[src/rtl/ps2_pkg.sv]
// ps2_pkg: shared types, scan-code/ASCII constants and the scan code set 2
// (US layout) to ASCII lookup used by the PS/2 keyboard receiver.
// Contents: frame_state_t, dec_state_t, SC_* / ASCII_* constants, sc_to_ascii().
package ps2_pkg;

  typedef enum logic [1:0] {FR_IDLE, FR_BITS, FR_CHECK} frame_state_t;
  typedef enum logic [1:0] {DEC_NORMAL, DEC_BRK, DEC_EXT, DEC_EXT_BRK} dec_state_t;

  localparam logic [7:0] SC_BREAK  = 8'hF0;
  localparam logic [7:0] SC_EXT    = 8'hE0;
  localparam logic [7:0] SC_LSHIFT = 8'h12;
  localparam logic [7:0] SC_RSHIFT = 8'h59;
  localparam logic [7:0] SC_CAPS   = 8'h58;
  localparam logic [7:0] SC_ENTER  = 8'h5A;
  localparam logic [7:0] SC_SPACE  = 8'h29;
  localparam logic [7:0] SC_BKSP   = 8'h66;

  localparam logic [7:0] ASCII_CR    = 8'h0D;
  localparam logic [7:0] ASCII_BS    = 8'h08;
  localparam logic [7:0] ASCII_SPACE = 8'h20;

  // Returns {valid, char}. 'upper' applies to letters only, 'shift' to the
  // digit row only, so the caller decides how caps lock combines with shift.
  function automatic logic [8:0] sc_to_ascii(input logic [7:0] code,
                                             input logic upper,
                                             input logic shift);
    logic [7:0] ch;
    logic       v;
    ch = 8'h00;
    v  = 1'b1;
    case (code)
      8'h1C: ch = "a";  8'h32: ch = "b";  8'h21: ch = "c";  8'h23: ch = "d";
      8'h24: ch = "e";  8'h2B: ch = "f";  8'h34: ch = "g";  8'h33: ch = "h";
      8'h43: ch = "i";  8'h3B: ch = "j";  8'h42: ch = "k";  8'h4B: ch = "l";
      8'h3A: ch = "m";  8'h31: ch = "n";  8'h44: ch = "o";  8'h4D: ch = "p";
      8'h15: ch = "q";  8'h2D: ch = "r";  8'h1B: ch = "s";  8'h2C: ch = "t";
      8'h3C: ch = "u";  8'h2A: ch = "v";  8'h1D: ch = "w";  8'h22: ch = "x";
      8'h35: ch = "y";  8'h1A: ch = "z";
      8'h16: ch = shift ? "!" : "1";
      8'h1E: ch = shift ? "@" : "2";
      8'h26: ch = shift ? "#" : "3";
      8'h25: ch = shift ? "$" : "4";
      8'h2E: ch = shift ? "%" : "5";
      8'h36: ch = shift ? "^" : "6";
      8'h3D: ch = shift ? "&" : "7";
      8'h3E: ch = shift ? "*" : "8";
      8'h46: ch = shift ? "(" : "9";
      8'h45: ch = shift ? ")" : "0";
      SC_SPACE: ch = ASCII_SPACE;
      SC_ENTER: ch = ASCII_CR;
      SC_BKSP:  ch = ASCII_BS;
      default:  v  = 1'b0;
    endcase
    // Letters were looked up lowercase; fold to uppercase here.
    if (upper && ch >= 8'h61 && ch <= 8'h7A) ch = ch - 8'h20;
    return {v, ch};
  endfunction

endpackage

[src/rtl/ps2_frame_rx.sv]
// ps2_frame_rx: synchronizes and glitch-filters the PS/2 lines and assembles
// 11-bit frames into bytes with odd-parity, stop-bit and inactivity checks.
// Ports: clock, reset, ps2_clk_i, ps2_dat_i -> byte_o, byte_valid_o, frame_err_o.
module ps2_frame_rx
  import ps2_pkg::*;
#(
  parameter int FILTER_LEN     = 8,
  parameter int TIMEOUT_CYCLES = 50000
) (
  input  logic       clock,
  input  logic       reset,
  input  logic       ps2_clk_i,
  input  logic       ps2_dat_i,
  output logic [7:0] byte_o,
  output logic       byte_valid_o,
  output logic       frame_err_o
);

  localparam int FW = $clog2(FILTER_LEN + 1);
  localparam int TW = $clog2(TIMEOUT_CYCLES + 1);
  localparam logic [FW-1:0] FILT_LAST = FW'(FILTER_LEN - 1);
  localparam logic [TW-1:0] TO_LAST   = TW'(TIMEOUT_CYCLES - 1);

  logic [1:0]    clk_sync_q, dat_sync_q;
  logic          clk_filt_q;
  logic [FW-1:0] filt_cnt_q;
  frame_state_t  state_q;
  logic [3:0]    bit_cnt_q;
  logic [9:0]    shift_q;     // {stop, parity, data[7:0]} once full
  logic [TW-1:0] to_cnt_q;
  logic [7:0]    byte_q;
  logic          byte_valid_q, frame_err_q;

  logic dat_s, fall_edge;

  assign dat_s = dat_sync_q[1];
  // The filtered clock drops on exactly the cycle the filter accepts a low level.
  assign fall_edge = clk_filt_q & ~clk_sync_q[1] & (filt_cnt_q == FILT_LAST);

  always_ff @(posedge clock or posedge reset) begin
    if (reset) begin
      clk_sync_q   <= '0;
      dat_sync_q   <= '0;
      clk_filt_q   <= 1'b0;
      filt_cnt_q   <= '0;
      state_q      <= FR_IDLE;
      bit_cnt_q    <= '0;
      shift_q      <= '0;
      to_cnt_q     <= '0;
      byte_q       <= '0;
      byte_valid_q <= 1'b0;
      frame_err_q  <= 1'b0;
    end else begin
      clk_sync_q   <= {clk_sync_q[0], ps2_clk_i};
      dat_sync_q   <= {dat_sync_q[0], ps2_dat_i};
      byte_valid_q <= 1'b0;
      frame_err_q  <= 1'b0;

      // Any sample matching the current level restarts the run count.
      if (clk_sync_q[1] != clk_filt_q) begin
        if (filt_cnt_q == FILT_LAST) begin
          clk_filt_q <= clk_sync_q[1];
          filt_cnt_q <= '0;
        end else begin
          filt_cnt_q <= filt_cnt_q + 1'b1;
        end
      end else begin
        filt_cnt_q <= '0;
      end

      case (state_q)
        FR_IDLE: begin
          if (fall_edge && !dat_s) begin
            state_q   <= FR_BITS;
            bit_cnt_q <= '0;
            to_cnt_q  <= '0;
          end
        end
        FR_BITS: begin
          if (fall_edge) begin
            shift_q  <= {dat_s, shift_q[9:1]};
            to_cnt_q <= '0;
            if (bit_cnt_q == 4'd9) state_q <= FR_CHECK;
            else                   bit_cnt_q <= bit_cnt_q + 4'd1;
          end else if (to_cnt_q == TO_LAST) begin
            state_q     <= FR_IDLE;
            frame_err_q <= 1'b1;
          end else begin
            to_cnt_q <= to_cnt_q + 1'b1;
          end
        end
        FR_CHECK: begin
          if ((^shift_q[8:0]) && shift_q[9]) byte_valid_q <= 1'b1;
          else                               frame_err_q  <= 1'b1;
          byte_q  <= shift_q[7:0];
          state_q <= FR_IDLE;
        end
        default: state_q <= FR_IDLE;
      endcase
    end
  end

  assign byte_o       = byte_q;
  assign byte_valid_o = byte_valid_q;
  assign frame_err_o  = frame_err_q;

endmodule

[src/rtl/ps2_keyboard_ascii.sv]
// ps2_keyboard_ascii: PS/2 keyboard to ASCII character stream for the LCD buffer.
// Ports: clock, reset, ps2_clk, ps2_dat -> data (held char), write_en (1-cycle
// strobe with new data), frame_err (1-cycle pulse on a bad or timed-out frame).
module ps2_keyboard_ascii
  import ps2_pkg::*;
#(
  parameter int FILTER_LEN     = 8,
  parameter int TIMEOUT_CYCLES = 50000
) (
  input  logic       clock,
  input  logic       reset,
  input  logic       ps2_clk,
  input  logic       ps2_dat,
  output logic [7:0] data,
  output logic       write_en,
  output logic       frame_err
);

  logic [7:0] rx_byte;
  logic       rx_vld;

  ps2_frame_rx #(
    .FILTER_LEN    (FILTER_LEN),
    .TIMEOUT_CYCLES(TIMEOUT_CYCLES)
  ) u_rx (
    .clock       (clock),
    .reset       (reset),
    .ps2_clk_i   (ps2_clk),
    .ps2_dat_i   (ps2_dat),
    .byte_o      (rx_byte),
    .byte_valid_o(rx_vld),
    .frame_err_o (frame_err)
  );

  dec_state_t dec_q;
  logic       lshift_q, rshift_q, caps_q;
  logic [7:0] data_q;
  logic       write_en_q;
  logic       shift;
  logic [8:0] lut;

  assign shift = lshift_q | rshift_q;
  assign lut   = sc_to_ascii(rx_byte, shift ^ caps_q, shift);

  always_ff @(posedge clock or posedge reset) begin
    if (reset) begin
      dec_q      <= DEC_NORMAL;
      lshift_q   <= 1'b0;
      rshift_q   <= 1'b0;
      caps_q     <= 1'b0;
      data_q     <= 8'h00;
      write_en_q <= 1'b0;
    end else begin
      write_en_q <= 1'b0;
      if (rx_vld) begin
        case (dec_q)
          DEC_NORMAL: begin
            if (rx_byte == SC_BREAK)       dec_q    <= DEC_BRK;
            else if (rx_byte == SC_EXT)    dec_q    <= DEC_EXT;
            else if (rx_byte == SC_LSHIFT) lshift_q <= 1'b1;
            else if (rx_byte == SC_RSHIFT) rshift_q <= 1'b1;
            else if (rx_byte == SC_CAPS)   caps_q   <= ~caps_q;
            else if (lut[8]) begin
              data_q     <= lut[7:0];
              write_en_q <= 1'b1;
            end
          end
          DEC_BRK: begin
            if (rx_byte == SC_LSHIFT) lshift_q <= 1'b0;
            if (rx_byte == SC_RSHIFT) rshift_q <= 1'b0;
            dec_q <= DEC_NORMAL;
          end
          DEC_EXT: begin
            // Keypad Enter is the only extended key that produces a character.
            if (rx_byte == SC_BREAK) begin
              dec_q <= DEC_EXT_BRK;
            end else begin
              if (rx_byte == SC_ENTER) begin
                data_q     <= ASCII_CR;
                write_en_q <= 1'b1;
              end
              dec_q <= DEC_NORMAL;
            end
          end
          default: dec_q <= DEC_NORMAL;
        endcase
      end
    end
  end

  assign data     = data_q;
  assign write_en = write_en_q;

endmodule

[config.mk]
export PLATFORM = ihp-sg13g2
export DESIGN_NAME = ps2_keyboard_ascii
export DESIGN_NICKNAME = d
export VERILOG_FILES = /design/src/rtl/ps2_pkg.sv /design/src/rtl/ps2_frame_rx.sv /design/src/rtl/ps2_keyboard_ascii.sv
export SDC_FILE = /design/constraint.sdc
export NUM_CORES = 1
export LEC_CHECK = 0
export ABC_CLOCK_PERIOD_IN_PS = 3800
export BUFFER_PORTS_ARGS = -buffer_cell sg13g2_buf_2
export CAP_MARGIN = 20
export CORE_UTILIZATION = 58
export CTS_CLUSTER_SIZE = 7
export DETAILED_ROUTE_END_ITERATION = 6
export GPL_TIMING_DRIVEN = 0
export PLACE_DENSITY = 0.74
export SETUP_SLACK_MARGIN = 0.05
export SYNTH_ARGS = -nofsm -noshare
export SYNTH_HDL_FRONTEND = slang
export SYNTH_SLANG_ARGS = --single-unit
[constraint.sdc]
create_clock -name clock -period 3.8 [get_ports clock]
set_input_delay 0.57 -clock clock [delete_from_list [all_inputs] [get_ports clock]]
set_output_delay 0.57 -clock clock [all_outputs]
set_load 0.1 [all_outputs]
# Word level (Yosys, flattened, before mapping)

Index checks and enable logic that the tools add are counted.

Register bits after elaboration: 65
Latch bits: 0
RAM bits: 0
Memory bits (read-only): 0
Output and inout bits: 10
Memories: 0

$add $sub $neg: 4
$mul: 0
Divide/modulo/power cells: 0
Magnitude comparators: 2
Eq/ne operators: 71
Shifts and indexed selects: 0
Multiplexer cells: 68
Bitwise operators: 10
Reductions and logical operators: 22

Operators with widths:

| kind                    | number |
|---|---|
| $pmux W7 S39            | 1 |
| $eq A8 B6 Y1 const B    | 23 |
| $eq A8 B7 Y1 const B    | 11 |
| $mux W8                 | 9 |
| $eq A8 B5 Y1 const B    | 8 |
| $mux W16                | 3 |
| $mux W5                 | 8 |
| $reduce_or A39 Y1       | 1 |
| $pmux W16 S2            | 1 |
| $ne A2 B2 Y1 const B    | 13 |
| $mux W1                 | 24 |
| $mux W4                 | 5 |
| $add A16 B1 Y16 const B | 1 |
| $eq A16 B16 Y1 const B  | 1 |
| $eq A8 B8 Y1 const B    | 2 |
| $pmux W8 S2             | 1 |
| $mux W2                 | 7 |
| $mux W7                 | 2 |
| $reduce_and A7 Y1       | 2 |
| $reduce_and A10 Y1      | 1 |
| $reduce_xor A9 Y1       | 1 |
| $add A4 B1 Y4 const B   | 2 |
| $ge A8 B7 Y1 const B    | 1 |
| $le A8 B7 Y1 const B    | 1 |
| 25 further kinds        | 48 |

# Depth between registers and ports, before layout

Gate-level depths: netlist (run 1).

Depth after elaboration: 14
Gate-level depth with buffers: 10

# Cells and area by module

A second synthesis (run 1) with hierarchy kept.

Cell total of the unflattened synthesis: 475
Area total of the unflattened synthesis: 7442.2 µm²

By module, submodules not included:

| module             | times used | cells an instance | area each (µm²) |
|---|---|---|---|
| ps2_frame_rx       | 1          | 231               | 4485.2 |
| ps2_keyboard_ascii | 1          | 244               | 2957.0 |

# Worst setup path after synthesis (run 1)

OpenSTA, ideal clock, no wires.

Kind: flip-flop to flip-flop
Start: register u_rx.filt_cnt_q[0]
End: register u_rx.to_cnt_q[10]
Data arrival time: 1.280 ns
Slack: 2.399 ns
Stages on the path, launching flop included: 11
Cells stage by stage: dfrbpq_1 nand3_1 or3_1 buf_4 nand3b_1 buf_2 and4_1 buf_8 nand4_1 xor2_1 nor2_2

Word-level cells in the longest chain between the ends: 5

RTL lines:

| element                     | RTL line           | text |
|---|---|---|
| start, declared             | ps2_frame_rx.sv:26 | `logic [FW-1:0] filt_cnt_q;` |
| start signal, assigned      | ps2_frame_rx.sv:65 | `filt_cnt_q <= filt_cnt_q + 1'b1;` |
| $eq A4 B3 Y1 (*)            | ps2_frame_rx.sv:38 | `assign fall_edge = clk_filt_q & ~clk_sync_q[1] & (filt_cnt_q == FILT_LAST);` |
| $and A1 B1 Y1 (*)           | ps2_frame_rx.sv:38 |  |
| $logic_and A1 B1 Y1         | ps2_frame_rx.sv:73 | `if (fall_edge && !dat_s) begin` |
| $ne A2 B1 Y1 (no line)      | --                 |  |
| $reduce_and A3 Y1 (no line) | --                 |  |
| end signal, assigned        | ps2_frame_rx.sv:89 | `to_cnt_q <= to_cnt_q + 1'b1;` |
| end, declared               | ps2_frame_rx.sv:30 | `logic [TW-1:0] to_cnt_q;` |

Every way passes the cells marked *; elsewhere a longest branch is shown, timed or not.
A chain may end at the register's enable or synchronous reset.

# Final worst setup path (run 1)

Start: register u_rx.byte_q[1] (netlist: u_rx.byte_o[1])
End: register data_q[5] (netlist: data[5])

Word-level cells in the longest chain between the ends: 13

RTL lines:

| element                                    | RTL line                 | text |
|---|---|---|
| start, declared                            | ps2_frame_rx.sv:31       | `logic [7:0] byte_q;` |
| start signal, assigned                     | ps2_frame_rx.sv:95       | `byte_q <= shift_q[7:0];` |
| $eq A8 B7 Y1, or another cell as far along | ps2_pkg.sv:31            | `case (code)` |
| $pmux W7 S39                               | ps2_pkg.sv:31            |  |
| $ge A8 B7 Y1                               | ps2_pkg.sv:55            | `if (upper && ch >= 8'h61 && ch <= 8'h7A) ch = ch - 8'h20;` |
| $logic_and A1 B1 Y1 (2 in a row)           | ps2_pkg.sv:55            |  |
| $mux W8                                    | ps2_pkg.sv:55            |  |
| $mux W8                                    | ps2_keyboard_ascii.sv:63 | `else if (lut[8]) begin` |
| $mux W8                                    | ps2_keyboard_ascii.sv:62 | `else if (rx_byte == SC_CAPS) caps_q <= ~caps_q;` |
| $mux W8                                    | ps2_keyboard_ascii.sv:61 | `else if (rx_byte == SC_RSHIFT) rshift_q <= 1'b1;` |
| $mux W8                                    | ps2_keyboard_ascii.sv:60 | `else if (rx_byte == SC_LSHIFT) lshift_q <= 1'b1;` |
| $mux W8                                    | ps2_keyboard_ascii.sv:59 | `else if (rx_byte == SC_EXT) dec_q <= DEC_EXT;` |
| $mux W8                                    | ps2_keyboard_ascii.sv:58 | `if (rx_byte == SC_BREAK) dec_q <= DEC_BRK;` |
| $pmux W8 S2                                | ps2_keyboard_ascii.sv:56 | `case (dec_q)` |
| end signal, assigned                       | ps2_keyboard_ascii.sv:64 | `data_q <= lut[7:0];` |
| end, declared                              | ps2_keyboard_ascii.sv:37 | `logic [7:0] data_q;` |

Parallel ways exist; a longest one is shown, timed or not. The select of a mux whose other input is x is not followed.

==> Flow_metrics.wiki, run 1 <==
{| class="wikitable"
! Metric !! Value
|-
| Highest attainable clock frequency || 0.518 GHz
|-
| Port Buffer Count || 12
|-
| Setup violators final || 0
|-
| CTS root buf || sg13g2_buf_4
|-
| Clock skew || ~0.004 ns
|-
| Gate power share || 2.4%
|-
| Number of global-route vias before repair || 3569
|-
| Post-cts repair resize count || 0
|-
| Worst Min Path Start || u_rx.clk_sync_q[0]$_DFF_PP0_
|-
| Max-fanout violation count || 1
|-
| Hold Path Depth || 0
|-
| Total overflow reported by the global router || 0
|-
| Compound-Gate Fraction of Synth Area || 7.99%
|-
| Drt via density || 6.95
|-
| Share of the synthesized area in the top cell type || about two fifths
|-
| Cell area power density || around 180 nW/um^2
|-
| Multiplexer share of the synthesized area || 7.54%
|-
| Post-Place Worst Slack || 1.93 ns
|-
| Period utilization || between 50% and 60%
|-
| Signal arrival time at the worst endpoint || 2.15 ns
|-
| Number of nets in the layout || 525
|-
| H-tree depth || 4
|-
| Number of search-and-repair iterations in the first detailed-routing pass || 6
|-
| Area occupied by multi-input gates || 3690 um^2
|-
| Dominant register cell in the synthesized netlist || sg13g2_dfrbpq_1
|-
| Maximum net fanout on the critical path || 8
|-
| Crit path time final || approximately 1.9 ns
|-
| Fraction of final layout cells with drive strength greater than 1 || a little over an eighth
|-
| Number of violations of the max-capacitance limit || 0
|-
| Longest Clk Path Bufs || 2
|-
| Critical path data required time || roughly 4 ns
|-
| Post-cts hold buffer count || 0
|-
| Cells along the critical path || buf_8 -> buf_1 -> nand2b_1 -> buf_8 -> buf_1 -> nor4_1 -> a221oi_1 -> nand4_1 -> or4_1 -> a221oi_1 -> a21o_1
|-
| Gr usage total || 8.83%
|-
| Sequential share of power || 63.7%
|-
| Std-Cell Core Area || about 12000 um^2
|-
| Max-slew violation count || 0
|-
| Initial antenna violation count || 0
|-
| Total area of sequential cells || 3140 um^2
|-
| Critical Setup Path Class || register to register
|-
| Maximum ir drop on the vdd rail || roughly 2.8 mV
|-
| Static leakage || 317 nW
|-
| Post-detailed-route wirelength per cell || 26.3 um
|-
| Synthesis warning total || 1
|-
| Antenna cells || 0
|-
| Later-pin clock latency in the skew report || 0.33 ns
|-
| Final Hold Vio Count || 0
|-
| Sinks on Clock Net || 64
|-
| Top cell type by total area after synthesis || sg13g2_dfrbpq_1
|-
| Total detailed-routing wirelength || 13600 um
|-
| Number of post-CTS setup repair buffers || 0
|-
| Count of nets left with antenna violations after detail routing || 0
|-
| Simple-gate portion of the synthesized area || 27.7%
|-
| Post-synthesis area per instance || around 16 um^2
|-
| Top post-synthesis cells by area || sg13g2_dfrbpq_1 (42%), sg13g2_mux2_1 (7.3%), sg13g2_buf_8 (3.8%)
|-
| Portion of total power attributed to the clock network || 33.8%
|-
| Main combinational cell family by area after synthesis || simple AND/OR/NAND/NOR gates
|-
| I/O pin count || 14
|-
| Pin slew with the least headroom to its limit || 0.339 ns
|-
| Vertical die dimension || around 150 um
|-
| Instance count of the mapped netlist || 460
|-
| Sequential element share of the synthesized area || a little over two fifths
|-
| Worst reg2reg path endpoint || data[5]$_DFFE_PP0P_
|-
| Switching power summed over all nets || 0.220 mW
|-
| Violated checks || max-fanout violations
|-
| HPWL after detailed placement || ~10000 um
|-
| Highest-delay cell along the critical path || sg13g2_or4_1
|-
| R2r worst-path depth || 11
|-
| Routability Congestion || 0.490
|-
| Element type at the critical path end || register
|-
| Overall via count from detail_route || 3606
|-
| Syn Std Cell Area || 7490 um^2
|-
| Setup slack after layout || 1.87 ns
|-
| Die Wd || 149 um
|-
| Maximum cell stage delay along the critical path || about 0.28 ns
|-
| Setup total negative slack || 0 ns
|-
| TritonCTS clock tree || done
|-
| Largest net degree at the start of global routing || 17
|-
| Setup repair after global routing missed its margin || no
|-
| Worst Hold Class || register to register
|-
| Crit start category || register
|-
| Switching share of power || 14.8%
|-
| Global-route wire length before repair || 22300 um
|-
| Tapcell Cnt || 0
|-
| Tightest slew margin relative to the limit || between 80% and 90%
|-
| Total clock buffers created by CTS || 17
|-
| Number of core rows || 29
|-
| Internal power || approximately 1.3 mW
|-
| Result of the run || finished, violations left
|-
| Synth-to-Final Area Change || 9.60%
|-
| Hold Path Sink || u_rx.clk_sync_q[1]$_DFF_PP0_
|-
| Area of the die || 22100 um^2
|-
| Synthesized-area fraction occupied by xor and xnor cells || 6.01%
|-
| Worst reg2reg startpoint || u_rx.byte_o[1]$_DFFE_PP0P_
|-
| Clock transition at path regs || 0.03 ns
|-
| Initial cell density of the core || 60.3%
|-
| Reg-to-reg setup timing slack || 1.87 ns
|-
| Number of distinct library cells after synthesis || 42
|-
| Seq cells post-synth || 64
|-
| Residual DRC || 0
|-
| Filler instances || 599
|-
| Number of nets in the synthesized netlist || 464
|-
| DR iter-0 viols || 367
|}
==> layout by cell type (no fill, tap or decap), types with 3 or more instances in the layout <==
| master | count |
|---|---|
| sg13g2_xnor2_1 | 19 |
| sg13g2_nand2b_1 | 14 |
| sg13g2_or4_1 | 3 |
| sg13g2_nand2_1 | 30 |
| sg13g2_dfrbpq_1 | 64 |
| sg13g2_a21oi_1 | 12 |
| sg13g2_inv_1 | 13 |
| sg13g2_buf_2 | 18 |
| sg13g2_a22oi_1 | 8 |
| sg13g2_mux2_1 | 30 |
| sg13g2_and2_1 | 8 |
| sg13g2_nand3_1 | 31 |
| sg13g2_nand4_1 | 19 |
| sg13g2_buf_8 | 28 |
| sg13g2_a221oi_1 | 4 |
| sg13g2_buf_4 | 5 |
| sg13g2_nor2_2 | 5 |
| sg13g2_nor4_1 | 16 |
| sg13g2_a21o_1 | 6 |
| sg13g2_or2_1 | 6 |
| sg13g2_nor3_1 | 13 |
| sg13g2_nor2b_1 | 15 |
| sg13g2_buf_1 | 44 |
| sg13g2_and3_1 | 5 |
| sg13g2_or3_1 | 4 |
| sg13g2_xor2_1 | 12 |
| sg13g2_o21ai_1 | 28 |
| sg13g2_nor3_2 | 3 |
| sg13g2_nand3b_1 | 3 |
| sg13g2_nor2_1 | 38 |
==> cell usage after synthesis, drive strengths merged (7+ instances only) <==
library cell,number
buf,37
nor3,16
or2,7
xor2,12
nand2,30
a21o,7
nor2b,16
a21oi,12
nand4,19
nor4,18
and2,8
nand2b,15
nand3,31
o21ai,28
dfrbpq,64
mux2,31
nor2,43
inv,17
a22oi,8
xnor2,19
==> critical path, delay by kind of cell, from the launching register on <==
family,cells,cell delay [ns]
AOI/OAI and AO/OA,3,0.39
buffers and inverters,4,0.52
DFF,1,0.19
and+or+nand+nor,4,0.74
==> how the worst max path moves through the flow <==
| stage | from | endpoint | slack [ns] | cells past startpoint |
|---|---|---|---|---|
| 2_1_floorplan | reset | caps_q$_DFFE_PP0P_ | 1.90 | 1 |
| 3_3_place_gp | reset | u_rx.filt_cnt_q[0]$_DFF_PP0_ | 1.45 | 2 |
| 3_5_place_dp | u_rx.byte_o[1]$_DFFE_PP0P_ | data[5]$_DFFE_PP0P_ | 1.93 | 11 |
| 4_1_cts | u_rx.byte_o[1]$_DFFE_PP0P_ | data[5]$_DFFE_PP0P_ | 1.93 | 11 |
| 5_1_grt | u_rx.byte_o[1]$_DFFE_PP0P_ | data[5]$_DFFE_PP0P_ | 1.74 | 11 |
| 6_report | u_rx.byte_o[1]$_DFFE_PP0P_ | data[5]$_DFFE_PP0P_ | 1.87 | 11 |
==> power by group through the flow <==
| stage | Combinational, mW | Sequential, mW | Clock, mW |
|---|---|---|---|
| floorplan | 0.0275 | 0.956 | 0 |
| global placement | 0.0326 | 0.959 | 0 |
| detailed placement | 0.0365 | 0.957 | 0 |
| CTS | 0.0372 | 0.948 | 0.517 |
| global route | 0.0407 | 0.949 | 0.545 |
| finish | 0.0364 | 0.948 | 0.504 |
==> routing by layer <==
metal   wire length [um]  GRT usage (%)  vias up
Metal5               139          0.163        -
Metal4              1100          0.417       12
Metal3              6080           13.9      206
Metal1                 -              -     1784
Metal2              6320           21.8     1604
==> layout make-up <==
class                           instances  share of cell area, %
Tie cell                                1                 0.0885
Sequential cell                        64                   38.2
Clock buffer                           17                   4.78
Timing Repair Buffer                   42                   3.98
Inverter                               17                   1.39
Multi-Input combinational cell        341                   44.9
Buffer                                 37                   6.61
==> metrics by stage <==
step	hold slack (ns)	power [mW]	instances	util, %	area (um^2)
5_1_grt	0.196	1.53	519	66.1	8200
4_1_cts	0.193	1.50	519	66.1	8200
6_report	0.193	1.49	519	66.1	8200
3_3_place_gp	0.186	0.991	472	61.2	7600
2_1_floorplan	0.184	0.983	460	-	7490
3_5_place_dp	0.184	0.994	502	62.9	7810
==> flip-flops by register name, indices dropped and copies added (netlist names), 2 cells and up <==
| register | flops |
|---|---|
| u_rx.to_cnt_q | 16 |
| u_rx.shift_q | 10 |
| u_rx.byte_o | 8 |
| data | 7 |
| u_rx.bit_cnt_q | 4 |
| u_rx.filt_cnt_q | 4 |
| dec_q | 2 |
| u_rx.clk_sync_q | 2 |
| u_rx.dat_sync_q | 2 |
| u_rx.state_q | 2 |
==> kinds of logic after synthesis <==
group,after synthesis
other,1
xor gates and xnor gates,31
buffers and inverters,54
AOI/OAI and AO/OA,59
muxes,31
and+or+nand+nor,220
DFF,64
No activity file was read; power rests on OpenSTA's default activity.
==> run 2, diff against run 1 <==
--- a/config.mk
+++ b/config.mk
@@ -5,7 +5,7 @@
 export SDC_FILE = /design/constraint.sdc
 export NUM_CORES = 1
 export LEC_CHECK = 0
-export ABC_CLOCK_PERIOD_IN_PS = 3800
+export ABC_CLOCK_PERIOD_IN_PS = 1940
 export BUFFER_PORTS_ARGS = -buffer_cell sg13g2_buf_2
 export CAP_MARGIN = 20
 export CORE_UTILIZATION = 58
==> constraint.sdc (replaced) <==
create_clock -name clock -period 1.94 [get_ports clock]
set_input_delay 0.291 -clock clock [delete_from_list [all_inputs] [get_ports clock]]
set_output_delay 0.291 -clock clock [all_outputs]
set_load 0.1 [all_outputs]
==> Flow_metrics.wiki, run 2 (synthesis results as in run 1) <==
{| class="wikitable"
! Metric !! Value
|-
| Result of the run || finished, violations left
|-
| Violated checks || max-fanout violations
|-
| Highest attainable clock frequency || 0.560 GHz (+8.1%)
|-
| Number of global-route vias before repair || 3569 (unchanged)
|-
| Total routed wire length on the Metal2 layer || 6410 um (+1.4%)
|-
| Synth-to-Final Area Change || 9.94%
|-
| Static leakage || 318 nW (about the same)
|-
| Area of the die || 22100 um^2 (unchanged)
|-
| Overall via count from detail_route || 3609 (+0.083%)
|-
| Total clock buffers created by CTS || 17 (unchanged)
|-
| Most common cell after layout, fill and taps aside || sg13g2_dfrbpq_1
|-
| Tightest slew margin relative to the limit || 86.1% (-0.39 points)
|-
| Crit path time final || 1.79 ns (-0.145 ns)
|-
| Total detailed-routing wirelength || 13600 um (about the same)
|-
| Post-layout util || 66.3% (+0.20 points)
|-
| Reg-to-reg setup timing slack || 0.15 ns (-1.72 ns)
|-
| Residual DRC || 0 (unchanged)
|-
| Critical path data required time || 2.16 ns (-1.86 ns)
|-
| I/O pin count || 14 (unchanged)
|-
| Maximum cell stage delay along the critical path || 0.22 ns (-0.06 ns)
|-
| DR iter-0 viols || 365 (-0.54%)
|-
| CTS root buf || sg13g2_buf_4
|-
| Cell area power density || 354 nW/um^2 (+95%)
|-
| Number of core rows || 29 (unchanged)
|-
| H-tree depth || 4 (unchanged)
|-
| Metal4 WL || 1020 um (-7.2%)
|-
| Largest reg by FF count || u_rx.to_cnt_q
|-
| Setup violators final || 0 (unchanged)
|-
| Vertical die dimension || 149 um (unchanged)
|-
| Setup total negative slack || 0 ns (unchanged)
|-
| Setup slack after layout || 0.154 ns (-1.72 ns)
|-
| Number of nets in the layout || 526 (+0.19%)
|-
| Setup repair after global routing missed its margin || yes
|-
| Number of flip-flops under the largest register name || 16 (unchanged)
|-
| Gr usage total || 8.83% (unchanged)
|-
| Number of violations of the max-capacitance limit || 0 (unchanged)
|-
| Clock skew || 0.00379 ns (-0.000236 ns)
|-
| HPWL after detailed placement || 10300 um (unchanged)
|-
| Largest net degree at the start of global routing || 17 (unchanged)
|-
| Maximum net fanout on the critical path || 8 (unchanged)
|-
| Tapcell Cnt || 0 (unchanged)
|-
| Highest-delay cell along the critical path || sg13g2_or4_1
|-
| Fraction of final layout cells with drive strength greater than 1 || 14.6% (+0.94 points)
|-
| Wire length on Metal3 || 6070 um (about the same)
|-
| Cells along the critical path || buf_8 -> buf_2 -> nand2b_1 -> buf_8 -> buf_1 -> nor4_1 -> a221oi_1 -> nand4_1 -> buf_2 -> or4_1 -> a221oi_1 -> a21o_1
|-
| Clock transition at path regs || 0.03 ns (about the same)
|-
| TritonCTS clock tree || done
|-
| Worst Hold Class || input pin to register
|-
| Total overflow reported by the global router || 0 (unchanged)
|-
| Crit start category || register
|-
| Longest Clk Path Bufs || 2 (unchanged)
|-
| Drt via density || 6.94 (-0.11%)
|-
| Max-slew violation count || 0 (unchanged)
|-
| Global-route wire length before repair || 22300 um (unchanged)
|-
| Critical Setup Path Class || register to register
|-
| Initial cell density of the core || 60.3% (unchanged)
|-
| Period utilization || 92.0% (+41 points)
|-
| Std-Cell Core Area || 12400 um^2 (unchanged)
|-
| Signal arrival time at the worst endpoint || 2.00 ns (-0.15 ns)
|-
| Port Buffer Count || 12 (unchanged)
|-
| Routability Congestion || 0.490 (unchanged)
|-
| Initial antenna violation count || 0 (unchanged)
|-
| Count of nets left with antenna violations after detail routing || 0 (unchanged)
|-
| Final Hold Vio Count || 0 (unchanged)
|-
| Number of buffer and inverter instances along the worst setup path || 5 (+1)
|-
| Element type at the critical path end || register
|-
| Post-detailed-route wirelength per cell || 26.2 um (-0.14%)
|-
| Number of search-and-repair iterations in the first detailed-routing pass || 5 (-1)
|-
| Sinks on Clock Net || 64 (unchanged)
|-
| Top Family by Delay on Critical Path || buffers and inverters
|-
| Die Wd || 149 um (unchanged)
|-
| Post-Place Worst Slack || 0.0720 ns (-1.86 ns)
|-
| Antenna cells || 0 (unchanged)
|-
| Maximum ir drop on the vdd rail || 5.49 mV (+96%)
|-
| Pin slew with the least headroom to its limit || 0.349 ns (+0.00971 ns)
|-
| Max-fanout violation count || 1 (unchanged)
|-
| Highest-count cells in the layout ignoring fill and taps || sg13g2_dfrbpq_1 (64), sg13g2_buf_1 (41), sg13g2_nor2_1 (38), sg13g2_nand3_1 (31)
|-
| Later-pin clock latency in the skew report || 0.33 ns (about the same)
|}
## run 2: cell count changes in the layout (fill, tap and decap cells not counted), sizes merged
cell	previous run	this run
buf	96	97
## run 2: timing repair
action	4_1_cts	5_1_grt
setup buffers	0	1
resized for setup	0	4
setup endpoints to repair	0	8
endpoints found under the hold margin	0	0
hold buffers	0	0
## run 2: layout make-up
type | instances | area [um^2]
fillers | 591 | 4190
multi-input cells | 341 | 3700
flip-flops and latches | 64 | 3140
plain buffers | 37 | 543
clock buffers | 17 | 392
repair buffers | 43 | 341
inverters | 17 | 114
tie cells | 1 | 7.26
## run 2: metal layers
layer | global-route usage [%] | share of wire, %
Metal5 | 0.163 | 1.0
Metal3 | 13.9 | 45
Metal2 | 21.8 | 47
Metal4 | 0.417 | 7.5
## run 2: final timing paths
check,start,depth (start not counted),endpoint
worst max-delay path,u_rx.byte_o[1]$_DFFE_PP0P_,12,data[5]$_DFFE_PP0P_
worst min-delay path,ps2_dat,1,u_rx.dat_sync_q[0]$_DFF_PP0_
worst max register to register,u_rx.byte_o[1]$_DFFE_PP0P_,12,data[5]$_DFFE_PP0P_
worst min register to register,u_rx.clk_sync_q[0]$_DFF_PP0_,0,u_rx.clk_sync_q[1]$_DFF_PP0_
max in group asynchronous,reset,5,u_rx.to_cnt_q[12]$_DFFE_PP0P_
min in group asynchronous,reset,3,data[6]$_DFFE_PP0P_
## run 2: report_power, final
group,internal [mW],switching [mW],total (mW)
logic,0.0289,0.0424,0.0713
registers,1.84,0.0217,1.86
clock network,0.620,0.367,0.987
total,2.48,0.431,2.92
## run 2: worst reg2reg max path, stage by stage, from the launching register on
cell and delay, ns:
sg13g2_dfrbpq_1 0.19, sg13g2_buf_8 0.08, sg13g2_buf_2 0.14, sg13g2_nand2b_1 0.08, sg13g2_buf_8 0.08, sg13g2_buf_1 0.17
sg13g2_nor4_1 0.09, sg13g2_a221oi_1 0.14, sg13g2_nand4_1 0.14, sg13g2_buf_2 0.12, sg13g2_or4_1 0.22, sg13g2_a221oi_1 0.13
sg13g2_a21o_1 0.10
## run 2: metrics by stage
stage | instance area (um^2) | hold slack (ns) | power, mW | cells
CTS | 8200 | 0.0359 | 2.94 | 519
detailed placement | 7810 | 0.184 | 1.95 | 502
floorplan | 7490 | 0.184 | 1.93 | 460
global placement | 7600 | 0.186 | 1.94 | 472
finish | 8230 | 0.0481 | 2.92 | 520
global route | 8230 | 0.0159 | 3.01 | 520
==> run 3, diff against run 2 <==
--- a/config.mk
+++ b/config.mk
@@ -16,4 +16,5 @@
 export SETUP_SLACK_MARGIN = 0.05
 export SYNTH_ARGS = -nofsm -noshare
 export SYNTH_HDL_FRONTEND = slang
+export SYNTH_HIERARCHICAL = 1
 export SYNTH_SLANG_ARGS = --single-unit
==> Flow_metrics.wiki, run 3 <==
{| class="wikitable"
! Metric !! Value
|-
| Share of the synthesized area in the top cell type || 42.1% (+0.25 points)
|-
| Initial antenna violation count || 0 (unchanged)
|-
| Post-synthesis area per instance || 15.7 um^2 (-3.7%)
|-
| Port Buffer Count || 12 (unchanged)
|-
| CTS root buf || sg13g2_buf_4
|-
| Dominant register cell in the synthesized netlist || sg13g2_dfrbpq_1
|-
| Setup violators final || 0 (unchanged)
|-
| Internal power || 2.49 mW (about the same)
|-
| Total detailed-routing wirelength || 14500 um (+6.5%)
|-
| Number of distinct library cells after synthesis || 37 (-12%)
|-
| Most common cell after layout, fill and taps aside || sg13g2_dfrbpq_1
|-
| Compound-Gate Fraction of Synth Area || 11.0% (+3.0 points)
|-
| Number of buffer and inverter instances along the worst setup path || 5 (unchanged)
|-
| Count of nets left with antenna violations after detail routing || 0 (unchanged)
|-
| Element type at the critical path end || register
|-
| Pin slew with the least headroom to its limit || 0.361 ns (+0.0120 ns)
|-
| Worst reg2reg path endpoint || data[4]$_DFFE_PP0P_
|-
| Number of violations of the max-capacitance limit || 0 (unchanged)
|-
| HPWL after detailed placement || 10800 um (+4.5%)
|-
| Total routed wire length on the Metal2 layer || 7010 um (+9.3%)
|-
| Setup slack after layout || 0.102 ns (-0.0522 ns)
|-
| Antenna cells || 0 (unchanged)
|-
| Largest net degree at the start of global routing || 17 (unchanged)
|-
| Area of the die || 22000 um^2 (-0.44%)
|-
| Longest Clk Path Bufs || 2 (unchanged)
|-
| Metal4 WL || 1210 um (+19%)
|-
| Syn Std Cell Area || 7440 um^2 (-0.58%)
|-
| Ranking of synthesized cells by instance count || sg13g2_dfrbpq_1 (64), sg13g2_nor2_1 (46), sg13g2_o21ai_1 (36)
|-
| DR iter-0 viols || 476 (+30%)
|-
| Top cell type by total area after synthesis || sg13g2_dfrbpq_1
|-
| Residual DRC || 0 (unchanged)
|-
| Simple-gate portion of the synthesized area || 30.0% (+2.3 points)
|-
| Seq cells post-synth || 64 (unchanged)
|-
| Post-route cell area || 8590 um^2 (+4.4%)
|-
| Tightest slew margin relative to the limit || 85.6% (-0.48 points)
|-
| Tapcell Cnt || 0 (unchanged)
|-
| H-tree depth || 4 (unchanged)
|-
| Setup total negative slack || 0 ns (unchanged)
|-
| Highest attainable clock frequency || 0.544 GHz (-2.8%)
|-
| Switching power summed over all nets || 0.418 mW (-3.1%)
|-
| Static leakage || 288 nW (-9.5%)
|-
| Fraction of final layout cells with drive strength greater than 1 || 14.3% (-0.33 points)
|-
| Number of nets in the synthesized netlist || 479 (+3.2%)
|-
| Placed standard-cell area || 7760 um^2 (-0.65%)
|-
| Vertical die dimension || 148 um (-0.22%)
|-
| Cells along the critical path || buf_8 -> buf_2 -> buf_4 -> nand3b_1 -> a21oi_1 -> o21ai_1 -> and4_1 -> nand4_1 -> buf_2 -> nor4_2 -> nor4_2 -> buf_8 -> mux2_1
|-
| Signal arrival time at the worst endpoint || 2.05 ns (+0.05 ns)
|-
| Max-fanout violation count || 1 (unchanged)
|-
| Max-slew violation count || 0 (unchanged)
|-
| Wire length on Metal3 || 6270 um (+3.3%)
|-
| Total overflow reported by the global router || 0 (unchanged)
|-
| Maximum net fanout on the critical path || 8 (unchanged)
|-
| Number of core rows || 29 (unchanged)
|-
| TritonCTS clock tree || done
|-
| Setup repair after global routing missed its margin || no
|-
| Largest reg by FF count || u_rx/to_cnt_q
|-
| Sequential element share of the synthesized area || 42.1% (+0.25 points)
|-
| Main combinational cell family by area after synthesis || simple AND/OR/NAND/NOR gates
|-
| Global-route wire length before repair || 23200 um (+4.0%)
|-
| Hold Path Sink || u_rx/dat_sync_q[0]$_DFF_PP0_
|-
| Instance count of the mapped netlist || 475 (+3.3%)
|-
| Maximum ir drop on the vdd rail || 6.24 mV (+14%)
|-
| Period utilization || 94.7% (+2.7 points)
|-
| Top Family by Delay on Critical Path || simple AND/OR/NAND/NOR gates
|-
| Die Wd || 148 um (-0.22%)
|-
| Violated checks || max-fanout violations
|-
| Crit path time final || 1.84 ns (+0.0522 ns)
|-
| Switching share of power || 14.4% (-0.40 points)
|-
| Post-detailed-route wirelength per cell || 25.6 um (-2.3%)
|-
| Gr usage total || 9.15% (+0.31 points)
|-
| Multiplexer share of the synthesized area || 7.56% (+0.020 points)
|-
| Std-Cell Core Area || 12400 um^2 (-0.42%)
|-
| Maximum cell stage delay along the critical path || 0.21 ns (about the same)
|-
| Sequential share of power || 64.0% (+0.3 points)
|-
| Number of global-route vias before repair || 3732 (+4.6%)
|-
| R2r worst-path depth || 13 (+1)
|-
| Overall via count from detail_route || 3948 (+9.4%)
|-
| Top post-synthesis cells by area || sg13g2_dfrbpq_1 (42%), sg13g2_mux2_1 (7.6%), sg13g2_nor2_1 (4.5%)
|-
| Reg-to-reg setup timing slack || 0.10 ns (-0.05 ns)
|-
| Synth-to-Final Area Change || 15.4%
|-
| Initial cell density of the core || 60.2% (-0.096 points)
|-
| Cell area power density || 338 nW/um^2 (-4.6%)
|-
| Hold Path Depth || 1 (unchanged)
|-
| Synthesis warning total || 4 (+3)
|-
| Worst reg2reg startpoint || u_rx/byte_o[5]$_DFFE_PP0P_
|-
| Gate power share || 2.5% (about the same)
|-
| Most common cell in the netlist || sg13g2_dfrbpq_1
|-
| Critical Setup Path Class || register to register
|-
| Number of flip-flops under the largest register name || 16 (unchanged)
|-
| Routability Congestion || 0.518 (+5.8%)
|-
| Result of the run || finished, violations left
|-
| Post-Place Worst Slack || -0.285 ns (-0.357 ns)
|-
| Synthesized-area fraction occupied by xor and xnor cells || 3.12% (-2.9 points)
|-
| Crit start category || register
|-
| Drt via density || 6.96 (+0.33%)
|-
| Portion of total power attributed to the clock network || 33.4% (-0.5 points)
|-
| Final Hold Vio Count || 0 (unchanged)
|-
| Number of search-and-repair iterations in the first detailed-routing pass || 5 (unchanged)
|-
| Worst Min Path Start || ps2_dat
|-
| I/O pin count || 14 (unchanged)
|-
| Clock transition at path regs || 0.03 ns (about the same)
|-
| Highest-count cells in the layout ignoring fill and taps || sg13g2_dfrbpq_1 (62), sg13g2_buf_1 (54), sg13g2_nor2_1 (43), sg13g2_o21ai_1 (36), sg13g2_nand2_1 (33)
|-
| Highest-delay cell along the critical path || sg13g2_dfrbpq_1
|-
| Worst slack on hold paths || 0.0470 ns (-0.00113 ns)
|-
| Critical path data required time || 2.15 ns (about the same)
|-
| Worst Hold Class || input pin to register
|-
| Total clock buffers created by CTS || 17 (unchanged)
|-
| Sinks on Clock Net || 64 (unchanged)
|-
| Number of nets in the layout || 573 (+8.9%)
|-
| Later-pin clock latency in the skew report || 0.33 ns (about the same)
|-
| Clock skew || 0.00365 ns (-0.000141 ns)
|}
-- run 3: power by group through the flow --
stage                     clock network, mW  logic [mW]  registers (mW)
after detailed placement                  0      0.0743            1.88
final                                 0.970      0.0740            1.86
after floorplan                           0      0.0547            1.87
after global routing                   1.04      0.0830            1.86
after CTS                             0.987      0.0754            1.86
after global placement                    0      0.0659            1.88
-- run 3: area by class of cell --
class	instances	area, um^2
multi-input combinational	366	3880
fill	606	3770
inverter	23	127
tie	1	7.26
timing repair buffer	75	709
sequential	64	3140
buffer	21	336
clock buffer	17	392
-- run 3: cells by family after synthesis --
family,count (synthesis)
DFF,64
AOI/OAI and AO/OA,83
buffers and inverters,44
muxes,31
and+or+nand+nor,236
xor gates and xnor gates,16
other,1
-- run 3: worst max path at each step --
| stage | from | cells past startpoint | to | slack (ns) |
|---|---|---|---|---|
| global route | u_rx/byte_o[5]$_DFFE_PP0P_ | 13 | data[1]$_DFFE_PP0P_ | 0.03 |
| global placement | u_rx/byte_o[6]$_DFFE_PP0P_ | 9 | data[5]$_DFFE_PP0P_ | 0.05 |
| floorplan | u_rx/byte_o[6]$_DFFE_PP0P_ | 10 | data[0]$_DFFE_PP0P_ | 0.32 |
| CTS | u_rx/byte_o[6]$_DFFE_PP0P_ | 14 | data[4]$_DFFE_PP0P_ | 0.05 |
| detailed placement | u_rx/byte_o[6]$_DFFE_PP0P_ | 12 | data[4]$_DFFE_PP0P_ | -0.29 |
| finish | u_rx/byte_o[5]$_DFFE_PP0P_ | 13 | data[4]$_DFFE_PP0P_ | 0.10 |
-- run 3: per-layer routing --
layer   up-vias  part of all wire [%]  track usage, %
Metal5        -                  0.25               0
Metal3      234                    43            13.9
Metal2     1798                    48            23.6
Metal1     1908                     -               -
Metal4        8                   8.3           0.231
-- run 3: repair_timing --
item | CTS | global route
gates resized for setup | 8 | 24
pin swaps | 6 | 15
endpoints found under the hold margin | 0 | 0
setup endpoints to repair | 8 | 8
hold buffers | 0 | 0
setup buffers | 13 | 21
-- run 3: worst reg2reg max path, stage delays in order, from the launching register on --
cell             delay (ns)
sg13g2_dfrbpq_1        0.21
sg13g2_buf_8           0.10
sg13g2_buf_2           0.10
sg13g2_buf_4           0.13
sg13g2_nand3b_1        0.09
sg13g2_a21oi_1         0.07
sg13g2_o21ai_1         0.15
sg13g2_and4_1          0.21
sg13g2_nand4_1         0.10
sg13g2_buf_2           0.11
sg13g2_nor4_2          0.14
sg13g2_nor4_2          0.08
sg13g2_buf_8           0.09
sg13g2_mux2_1          0.13
-- run 3: through the flow --
step / cells / total power, mW / utilization [%]
after floorplan: 475 / 1.93 / -
after global placement: 487 / 1.94 / 61.1
after detailed placement: 516 / 1.95 / 62.8
after CTS: 546 / 2.92 / 67.2
after global routing: 567 / 2.99 / 69.5
final: 567 / 2.90 / 69.5
